**src/rtl/ps2_arrow_key_ctrl_pkg.sv**
```systemverilog
`default_nettype none
// ============================================================================
// Module : ps2_key_pkg
// Brief  : Shared states, prefix bytes, arrow scancodes and held-arrow type
//          for the PS/2 arrow-key controller.
// Rev    : 1.0  initial release
// ============================================================================
package ps2_key_pkg;

  typedef enum logic [1:0] {
    S_IDLE    = 2'd0,
    S_EXT     = 2'd1,
    S_BRK     = 2'd2,
    S_EXT_BRK = 2'd3
  } state_t;

  localparam logic [7:0] PS2_PFX_EXT = 8'hE0;
  localparam logic [7:0] PS2_PFX_BRK = 8'hF0;

  localparam logic [15:0] PS2_KEY_LEFT  = 16'hE06B;
  localparam logic [15:0] PS2_KEY_DOWN  = 16'hE072;
  localparam logic [15:0] PS2_KEY_RIGHT = 16'hE074;
  localparam logic [15:0] PS2_KEY_UP    = 16'hE075;

  typedef struct packed {
    logic left;
    logic down;
    logic right;
    logic up;
  } arrow_t;

  function automatic logic is_prefix(input logic [7:0] b);
    return (b == PS2_PFX_EXT) || (b == PS2_PFX_BRK);
  endfunction

endpackage
`default_nettype wire

```
**src/rtl/ps2_arrow_key_ctrl_if.sv**
```systemverilog
`default_nettype none
// ============================================================================
// Module : ps2_arrow_key_ctrl_if
// Brief  : Byte input and completed-code / arrow-state outputs of the
//          PS/2 arrow-key controller.
// Rev    : 1.0  initial release
// ============================================================================
interface ps2_arrow_key_ctrl_if;
  logic        byte_valid;
  logic [7:0]  byte_data;
  logic        code_valid;
  logic [15:0] scancode;
  logic        code_break;
  logic        left;
  logic        down;
  logic        right;
  logic        up;
  logic        err;

  modport master (
    output byte_valid, byte_data,
    input  code_valid, scancode, code_break, left, down, right, up, err
  );

  modport slave (
    input  byte_valid, byte_data,
    output code_valid, scancode, code_break, left, down, right, up, err
  );
endinterface
`default_nettype wire

```
**src/rtl/ps2_arrow_decode.sv**
```systemverilog
`default_nettype none
// ============================================================================
// Module : ps2_arrow_decode
// Brief  : Combinational 16-bit scancode to one-hot arrow decode.
// Rev    : 1.0  initial release
// ============================================================================
module ps2_arrow_decode
  import ps2_key_pkg::*;
(
  input  logic [15:0] code,
  output arrow_t      arrow
);

  always_comb begin
    arrow = '0;
    case (code)
      PS2_KEY_LEFT:  arrow.left  = 1'b1;
      PS2_KEY_DOWN:  arrow.down  = 1'b1;
      PS2_KEY_RIGHT: arrow.right = 1'b1;
      PS2_KEY_UP:    arrow.up    = 1'b1;
      default:       arrow = '0;
    endcase
  end

endmodule
`default_nettype wire

```
**src/rtl/ps2_arrow_key_ctrl.sv**
```systemverilog
`default_nettype none
// ============================================================================
// Module : ps2_arrow_key_ctrl
// Brief  : Assembles PS/2 set-2 bytes into scancodes and tracks held arrows.
//          Option macro PS2_REPEAT_FILTER_EN suppresses typematic arrow repeats.
// Rev    : 1.0  initial release
// ============================================================================
module ps2_arrow_key_ctrl
  import ps2_key_pkg::*;
#(
  parameter int TIMEOUT_CYCLES = 1000
)
(
  input  logic                 clk,
  input  logic                 areset,
  ps2_arrow_key_ctrl_if.slave  bus
);

  localparam int             CNT_W    = $clog2(TIMEOUT_CYCLES);
  localparam logic [CNT_W-1:0] CNT_LAST = CNT_W'(TIMEOUT_CYCLES - 2);

  state_t             state;
  state_t             state_nxt;
  logic [CNT_W-1:0]   cnt;
  logic [CNT_W-1:0]   cnt_nxt;
  logic               done;
  logic               brk;
  logic               ext;
  logic               err_nxt;
  logic               emit;
  logic [15:0]        code_nxt;
  arrow_t             hit;
  arrow_t             held;
  arrow_t             held_nxt;

  logic               code_valid_r;
  logic [15:0]        scancode_r;
  logic               code_break_r;
  logic               err_r;

  always_comb begin
    state_nxt = state;
    cnt_nxt   = cnt;
    done      = 1'b0;
    brk       = 1'b0;
    ext       = 1'b0;
    err_nxt   = 1'b0;
    if (bus.byte_valid) begin
      cnt_nxt = '0;
      case (state)
        S_IDLE: begin
          if (bus.byte_data == PS2_PFX_EXT)      state_nxt = S_EXT;
          else if (bus.byte_data == PS2_PFX_BRK) state_nxt = S_BRK;
          else                                   done = 1'b1;
        end
        S_EXT: begin
          if (bus.byte_data == PS2_PFX_BRK) begin
            state_nxt = S_EXT_BRK;
          end else if (bus.byte_data != PS2_PFX_EXT) begin
            done      = 1'b1;
            ext       = 1'b1;
            state_nxt = S_IDLE;
          end
        end
        S_BRK: begin
          state_nxt = S_IDLE;
          if (is_prefix(bus.byte_data)) begin
            err_nxt = 1'b1;
          end else begin
            done = 1'b1;
            brk  = 1'b1;
          end
        end
        S_EXT_BRK: begin
          state_nxt = S_IDLE;
          if (is_prefix(bus.byte_data)) begin
            err_nxt = 1'b1;
          end else begin
            done = 1'b1;
            brk  = 1'b1;
            ext  = 1'b1;
          end
        end
        default: state_nxt = S_IDLE;
      endcase
    end else if (state != S_IDLE) begin
      // Counter would reach TIMEOUT_CYCLES-1 on this edge: drop the partial code.
      if (cnt == CNT_LAST) begin
        state_nxt = S_IDLE;
        cnt_nxt   = '0;
        err_nxt   = 1'b1;
      end else begin
        cnt_nxt = cnt + 1'b1;
      end
    end
  end

  assign code_nxt = {(ext ? PS2_PFX_EXT : 8'h00), bus.byte_data};

  ps2_arrow_decode u_decode (
    .code  (code_nxt),
    .arrow (hit)
  );

  always_comb begin
    held_nxt = held;
    emit     = done;
    if (done) begin
      if (brk) held_nxt = arrow_t'(held & ~hit);
      else     held_nxt = arrow_t'(held | hit);
    end
`ifdef PS2_REPEAT_FILTER_EN
    if (done && !brk && ((held & hit) != '0)) emit = 1'b0;
`else
`endif
  end

  always_ff @(posedge clk or posedge areset) begin
    if (areset) begin
      state        <= S_IDLE;
      cnt          <= '0;
      code_valid_r <= 1'b0;
      scancode_r   <= '0;
      code_break_r <= 1'b0;
      err_r        <= 1'b0;
      held         <= '0;
    end else begin
      state        <= state_nxt;
      cnt          <= cnt_nxt;
      code_valid_r <= emit;
      err_r        <= err_nxt;
      held         <= held_nxt;
      if (emit) begin
        scancode_r   <= code_nxt;
        code_break_r <= brk;
      end
    end
  end

  assign bus.code_valid = code_valid_r;
  assign bus.scancode   = scancode_r;
  assign bus.code_break = code_break_r;
  assign bus.err        = err_r;
  assign bus.left       = held.left;
  assign bus.down       = held.down;
  assign bus.right      = held.right;
  assign bus.up         = held.up;

endmodule
`default_nettype wire

```
**src/flat_wrapper.sv**
```systemverilog
// flat-port wrapper written by rule: the top's interface ports become plain ports
module ps2_arrow_key_ctrl_flat import ps2_key_pkg::*;
#(
  parameter int TIMEOUT_CYCLES = 1000
)
  (clk, areset, bus_byte_valid, bus_byte_data, bus_code_valid, bus_scancode, bus_code_break, bus_left, bus_down, bus_right, bus_up, bus_err);
  ps2_arrow_key_ctrl_if bus_i ();
  input  logic clk;
  input  logic areset;
  input wire logic [$bits(bus_i.byte_valid)-1:0] bus_byte_valid;
  input wire logic [$bits(bus_i.byte_data)-1:0] bus_byte_data;
  output wire logic [$bits(bus_i.code_valid)-1:0] bus_code_valid;
  output wire logic [$bits(bus_i.scancode)-1:0] bus_scancode;
  output wire logic [$bits(bus_i.code_break)-1:0] bus_code_break;
  output wire logic [$bits(bus_i.left)-1:0] bus_left;
  output wire logic [$bits(bus_i.down)-1:0] bus_down;
  output wire logic [$bits(bus_i.right)-1:0] bus_right;
  output wire logic [$bits(bus_i.up)-1:0] bus_up;
  output wire logic [$bits(bus_i.err)-1:0] bus_err;
  assign bus_i.byte_valid = bus_byte_valid;
  assign bus_i.byte_data = bus_byte_data;
  assign bus_code_valid = bus_i.code_valid;
  assign bus_scancode = bus_i.scancode;
  assign bus_code_break = bus_i.code_break;
  assign bus_left = bus_i.left;
  assign bus_down = bus_i.down;
  assign bus_right = bus_i.right;
  assign bus_up = bus_i.up;
  assign bus_err = bus_i.err;
  ps2_arrow_key_ctrl #(.TIMEOUT_CYCLES(TIMEOUT_CYCLES)) u_core (.clk(clk), .areset(areset), .bus(bus_i));
endmodule
```
**config.mk**
```make
export PLATFORM = ihp-sg13g2
export DESIGN_NAME = ps2_arrow_key_ctrl_flat
export DESIGN_NICKNAME = d
export VERILOG_FILES = /design/src/rtl/ps2_arrow_key_ctrl_pkg.sv /design/src/rtl/ps2_arrow_key_ctrl_if.sv /design/src/rtl/ps2_arrow_decode.sv /design/src/rtl/ps2_arrow_key_ctrl.sv /design/src/flat_wrapper.sv
export SDC_FILE = /design/constraint.sdc
export NUM_CORES = 1
export LEC_CHECK = 0
export BUFFER_PORTS_ARGS = -buffer_cell sg13g2_buf_2
export CORE_AREA = 20 20 94 97
export CTS_CLUSTER_SIZE = 8
export DETAILED_ROUTE_END_ITERATION = 7
export DIE_AREA = 0 0 114 117
export PLACE_DENSITY = 0.75
export SLEW_MARGIN = 20
export SYNTH_ARGS = -nofsm -noshare
export SYNTH_HDL_FRONTEND = slang
export SYNTH_SLANG_ARGS = --single-unit
export TNS_END_PERCENT = 30
```
**constraint.sdc**
```tcl
create_clock -name clk -period 0.9 [get_ports clk]
set_input_delay 0.135 -clock clk [delete_from_list [all_inputs] [get_ports clk]]
set_output_delay 0.135 -clock clk [all_outputs]
set_load 0.02 [all_outputs]
```
==> results_dict.tcl, run 1 <==
set metrics [dict create \
    synth_area_sq_um 2560 \
    finalMaxSlewViolations 0 \
    worstMarginPinSlew_ns 0.2011 \
    syn_avg_cell_area_sq_um 17.78 \
    grt_util_metal3_pct 8.213 \
    firstDrtPassIters 4 \
    setup_viol 8 \
    r2r_start "u_core.cnt[0]" \
    ys_seq_area_share_pct 53.58 \
    rsz0062_at_grt "yes" \
    min_period_over_period_pct 104.8 \
    n_tap_cell 0 \
    route.detailed.drc 0 \
    worstSetupStartpoint "u_core.cnt[0]" \
    min_from "bus_byte_data[4]" \
    end_kind "flop" \
    cts_root_buf "buf_4" \
    yosys.cell_types.count 29 \
    violations "negative setup slack" \
    io_pins 34 \
    mostFrequentLayoutCell "buf_1" \
    grt_pass1_vias 1256 \
    portBuffers 28 \
    start_util_pct 48.54 \
    grt-ovfl-total 0 \
    slowest_delay_ns 0.20 \
    period_needed_ns 0.9431 \
    clock_sinks 28 \
    cts_tree "done" \
    crit_type "reg2reg" \
    nets 234 \
    maxSlewHeadroom_pct 91.98 \
    numCtsBuffers 5 \
    antenna_left 0 \
    fp.dieArea_sq_um 13340 \
    maxCapViolCount 0 \
    crit_arrival_ns 1.02 \
    antenna_found_initial 0 \
    die_w_um 114 \
    postRouteWirelength_um 5236 \
    dp_hpwl_um 4211 \
    mostFrequentLayoutCells "buf_1, buf_2, dfrbpq_1" \
    worstPathRequired_ns 0.97 \
    clock.fmax_mhz 1060 \
    gp_congestion 0.5284 \
    rows 19 \
    vias 1261 \
    outcome "finished, violations left" \
    grt_usage_pct 5.418 \
    powerDensity_nw_per_um2 742.4 \
    hold_ws_ns 0.1428 \
    antenna-diode-count 0 \
    fin_total_pwr_w 0.002465 \
    final_core_util_pct 62.95 \
    synth_warnings 1 \
    cp_cell_sequence "and4_2 -> buf_2 -> buf_8 -> nand4_1 -> xor2_1 -> nor2_1" \
    grt_pass1_wl_um 7884 \
    hold_viol 0 \
    p_leak_nw 142.0 \
    top_usage_layer "Metal2" \
    vias_per_cell 5.629 \
    die_y_um 117 \
    startpoint_type "flop" \
    ctsLongestPathBuffers 2 \
    vdd_drop_max_uv 12270 \
    cp_slowest_cell "dfrbpq_2" \
    clock_skew_ns 0.001097 \
    grt_max_degree 9 \
    drive_above_1_share_pct 26.79 \
    areaGrowthSynthToFinish_pct 29.70 \
    core_sq_um 5274 \
    clkLatencyLatePin_ns 0.19 \
    fin_ws_ns -0.04307 \
    cts-htree-levels 2 \
    drt_iter0_markers 87 \
    hold_class "in2reg" \
    drv_fanout 0 \
    ys_ff_latch 28 \
    grtUsagemetal4_pct 0.07008 \
    path_max_fanout 3 \
    n_fill_cell 262 \
    clk_pin_slew_ns 0.05 \
    wl_per_cell_um 23.38 \
    synth_cells 144 \
    metal2_usage_pct 13.98 \
]
final cells by class:
cell class / count / area, sq um / area share, %
clock buffer: 8 / 94.35 / 2.842
tie: 5 / 36.29 / 1.093
timing repair buffer: 78 / 667.7 / 20.11
inverter: 8 / 43.55 / 1.311
sequential: 28 / 1388 / 41.80
multi-input combinational: 97 / 1090 / 32.84
cell families (layout without fill, tap and decap cells):
group / Yosys count / after routing / share of synthesized area [%]
AND/OR/NAND/NOR: 65 / 65 / 23.81
flip-flops: 28 / 28 / 53.58
buffers and inverters: 18 / 94 / 5.245
AO/OA/AOI/OAI: 16 / 16 / 6.308
multiplexers: 12 / 12 / 8.505
XOR/XNOR: 4 / 4 / 2.268
other: 1 / 5 / 0.2835
synthesized netlist by cell type:
cell type,n,area [sq um]
or2_1,1,9.072
nor2_2,1,10.89
nor4_1,2,21.77
and2_1,4,36.29
a21oi_1,8,72.58
buf_1,8,58.06
inv_1,8,43.55
xor2_1,3,43.55
and3_1,1,12.70
nand2b_1,2,18.14
buf_2,1,9.072
and4_1,2,29.03
or3_1,3,38.10
dfrbpq_1,28,1372
nand2_1,11,79.83
nand4_1,6,65.32
and4_2,1,16.33
o21ai_1,4,36.29
xnor2_1,1,14.52
nand3b_1,2,25.40
nor2b_1,3,27.22
buf_8,1,23.59
nand3_1,13,117.9
a21o_1,3,38.10
mux2_1,12,217.7
tielo,1,7.258
nor2_1,9,65.32
nor3_1,4,36.29
a221oi_1,1,14.52
flip-flops by register name (all words and copies together) (netlist names):
register	flops
u_core.bus.code_break	1
u_core.bus.up	1
u_core.cnt	10
u_core.bus.right	1
u_core.bus.left	1
u_core.bus.err	1
u_core.bus.code_valid	1
u_core.bus.down	1
u_core.state	2
u_core.bus.scancode	9
worst max-delay path, delay by kind of cell (launching register included):
kind / cells / cell delay (ns)
DFF: 1 / 0.20
xor gates and xnor gates: 1 / 0.12
and+or+nand+nor: 3 / 0.35
buffers and inverters: 2 / 0.16
what timing repair did:
| action | in CTS | in global routing |
|---|---|---|
| hold buffers | 0 | 0 |
| setup buffers | 1 | 8 |
| gates resized for setup | 9 | 9 |
| endpoints found under the setup margin | 14 | 18 |
| pin swaps | 9 | 6 |
through the flow:
stage          setup slack [ns]   TNS, ns  instances  instance area, sq um
6_report               -0.04307   -0.1869        224                  3320
3_5_place_dp            -0.1275    -1.323        207                  3079
4_1_cts                -0.02053  -0.05548        216                  3217
2_1_floorplan          -0.01637  -0.03173        148                  2596
3_3_place_gp           -0.05874   -0.3343        207                  3079
5_1_grt                -0.09701   -0.6522        224                  3320
path summary, 6_finish.rpt:
check                                         endpoint  slack, ns  depth (start not counted)
worst max register to register           u_core.cnt[6]      -0.04                          6
max in group asynchronous              u_core.bus.left       0.40                          3
worst max-delay path                     u_core.cnt[6]      -0.04                          6
worst min-delay path                   u_core.state[1]       0.14                          3
min in group asynchronous              u_core.state[0]       0.23                          2
worst min register to register  u_core.bus.scancode[5]       0.31                          2
per-layer routing:
| layer | routed length [um] | vias up | part of all wire (%) |
|---|---|---|---|
| Metal1 | - | 677 | - |
| Metal3 | 2059 | 44 | 39 |
| Metal2 | 2973 | 540 | 57 |
| Metal4 | 203 | 0 | 3.9 |
| Metal5 | 0 | - | 0 |
where the power goes:
part / internal [W] / switching [W]
Clock: 0.000243 / 0.000251
Combinational: 0.0000990 / 0.000125
Sequential: 0.00173 / 0.0000180
Total: 0.00207 / 0.000395
Power figures use the tool's default switching activity.
==> inputs of run 2 (changes only) <==
--- a/config.mk
+++ b/config.mk
@@ -11,6 +11,7 @@
 export DETAILED_ROUTE_END_ITERATION = 7
 export DIE_AREA = 0 0 114 117
 export PLACE_DENSITY = 0.75
+export REMOVE_ABC_BUFFERS = 1
 export SLEW_MARGIN = 20
 export SYNTH_ARGS = -nofsm -noshare
 export SYNTH_HDL_FRONTEND = slang
==> run 2 against run 1 <==
  * Critical path depth decreased by 1
  * Global-route usage down 0.20 points
  * Utilization decreased by 0.89 points
  * Die area stayed put
  * Fmax decreased by 2.4%
  * Largest power group unchanged
  * Clock power decreased by 6.9%
  * The run still ends with negative setup slack unresolved
==> results_dict.tcl, run 2 (same netlist as run 1, synthesis figures left out) <==
set metrics [dict create \
    power.switching_w 0.0003978 \
    nets 224 \
    r2r_start "u_core.cnt[2]" \
    outcome "finished, violations left" \
    cp_slowest_cell "and4_2" \
    clk_pin_slew_ns 0.05 \
    antenna-diode-count 0 \
    crit_arrival_ns 1.04 \
    clock.fmax_mhz 1035 \
    fp.dieArea_sq_um 13340 \
    areaGrowthSynthToFinish_pct 27.85 \
    drv_fanout 0 \
    clkLatencyLatePin_ns 0.20 \
    vdd_drop_max_uv 6154 \
    cpLargestDelayFamily "simple AND/OR/NAND/NOR gates" \
    drt_iter0_markers 62 \
    period_needed_ns 0.9662 \
    n_tap_cell 0 \
    worstSetupStartpoint "u_core.cnt[2]" \
    die_y_um 117 \
    antenna_found_initial 0 \
    maxSlewHeadroom_pct 90.68 \
    core_sq_um 5274 \
    drive_above_1_share_pct 28.91 \
    cp_cell_sequence "and4_2 -> buf_8 -> nand4_1 -> xor2_1 -> nor2_1" \
    hold_viol 0 \
    p_leak_nw 142.3 \
    clock_sinks 28 \
    min_from "bus_byte_data[4]" \
    p_seq_share_pct 71.6 \
    clkPwrFrac_pct 18.9 \
    die_w_um 114 \
    route.detailed.drc 0 \
    grt-ovfl-total 0 \
    largest_reg_flops 10 \
    power_frac_comb_pct 9.5 \
    vias_per_cell 5.891 \
    path_max_fanout 3 \
    portBuffers 28 \
    intPower_w 0.002039 \
    finalMaxSlewViolations 0 \
    cts_root_buf "buf_4" \
    grt_pass1_vias 1276 \
    maxCapViolCount 0 \
    cts_tree "done" \
    worstPathRequired_ns 0.97 \
    crit_type "reg2reg" \
    end_kind "flop" \
    grt_max_degree 9 \
    swShare_pct 16.32 \
    hold_ws_ns 0.1408 \
    antenna_left 0 \
    r2r_slack_ns -0.07 \
    ff2ff_path_depth 5 \
    rsz0062_at_grt "yes" \
    firstDrtPassIters 4 \
    io_pins 34 \
    endpoint "u_core.cnt[6]" \
    rows 19 \
    fin_ws_ns -0.06617 \
    cts-htree-levels 2 \
    reg2reg_to "u_core.cnt[6]" \
    regMostFlops "u_core.cnt" \
    mostFrequentLayoutCell "buf_2" \
    worstMarginPinSlew_ns 0.2336 \
    grt_pass1_wl_um 7790 \
    ctsLongestPathBuffers 2 \
    min_period_over_period_pct 107.4 \
    postRouteWirelength_um 5110 \
    path_depth 5 \
    grt_usage_pct 5.216 \
    hold_class "in2reg" \
    dp_hpwl_um 3975 \
    mostFrequentLayoutCells "buf_2, buf_1, dfrbpq_1" \
    timing.setup.tns_ns -0.2278 \
    startpoint_type "flop" \
    violations "negative setup slack" \
    path_buf_inv 1 \
    setup_viol 6 \
    slowest_delay_ns 0.21 \
    clock_skew_ns 0.007395 \
    gp_congestion 0.5303 \
    wl_per_cell_um 24.22 \
    powerDensity_nw_per_um2 744.5 \
    vias 1243 \
    start_util_pct 48.54 \
    numCtsBuffers 5 \
]
[run 2: repair_timing]
action,CTS,global route
setup buffers,2,0
setup endpoints to repair,14,17
hold buffers,0,0
resized for setup,7,12
pin swaps,5,10
cloned,0,0
[run 2: how the worst min path moves through the flow]
stage | endpoint | slack (ns) | cells after the start
floorplan | u_core.cnt[0] | 0.19 | 1
global placement | u_core.bus.scancode[5] | 0.28 | 2
detailed placement | u_core.bus.scancode[5] | 0.29 | 2
CTS | u_core.state[1] | 0.13 | 3
global route | u_core.state[1] | 0.14 | 3
finish | u_core.state[1] | 0.14 | 3
[run 2: power by group through the flow]
stage	registers (W)	logic, W	clock network (W)
finish	0.00174	0.000232	0.000460
global route	0.00175	0.000252	0.000515
CTS	0.00174	0.000222	0.000467
detailed placement	0.00176	0.000221	0
global placement	0.00176	0.000214	0
floorplan	0.00179	0.0000824	0
[run 2: final cells by class]
| type | count | area (sq um) |
|---|---|---|
| fillers | 279 | 2001 |
| multi-input cells | 97 | 1110 |
| flip-flops and latches | 28 | 1375 |
| inverters | 8 | 43.55 |
| tie cells | 5 | 36.29 |
| clock buffers | 5 | 72.58 |
| repair buffers | 68 | 635.0 |
[run 2: stage by stage]
stage | setup slack, ns | utilization, % | power [W] | std cells | area (sq um)
2_1_floorplan | -0.1603 | - | 0.001868 | 138 | 2498
3_3_place_gp | -0.04055 | 58.65 | 0.001977 | 204 | 3094
3_5_place_dp | -0.09738 | 58.65 | 0.001985 | 204 | 3094
4_1_cts | -0.06113 | 60.82 | 0.002433 | 211 | 3208
5_1_grt | -0.09581 | 62.06 | 0.002513 | 211 | 3273
6_report | -0.06617 | 62.06 | 0.002437 | 211 | 3273
[run 2: layer usage]
metal / global-route usage [%] / routed length [um] / vias up
Metal5: 0 / 0 / -
Metal4: 0 / 157 / 0
Metal3: 8.296 / 2123 / 42
Metal2: 13.03 / 2829 / 551
Metal1: - / - / 650
[run 2: worst reg2reg max path, stage by stage (launching register included)]
cell and delay [ns]:
dfrbpq_2 0.20, and4_2 0.21, buf_8 0.08, nand4_1 0.14
xor2_1 0.14, nor2_1 0.06
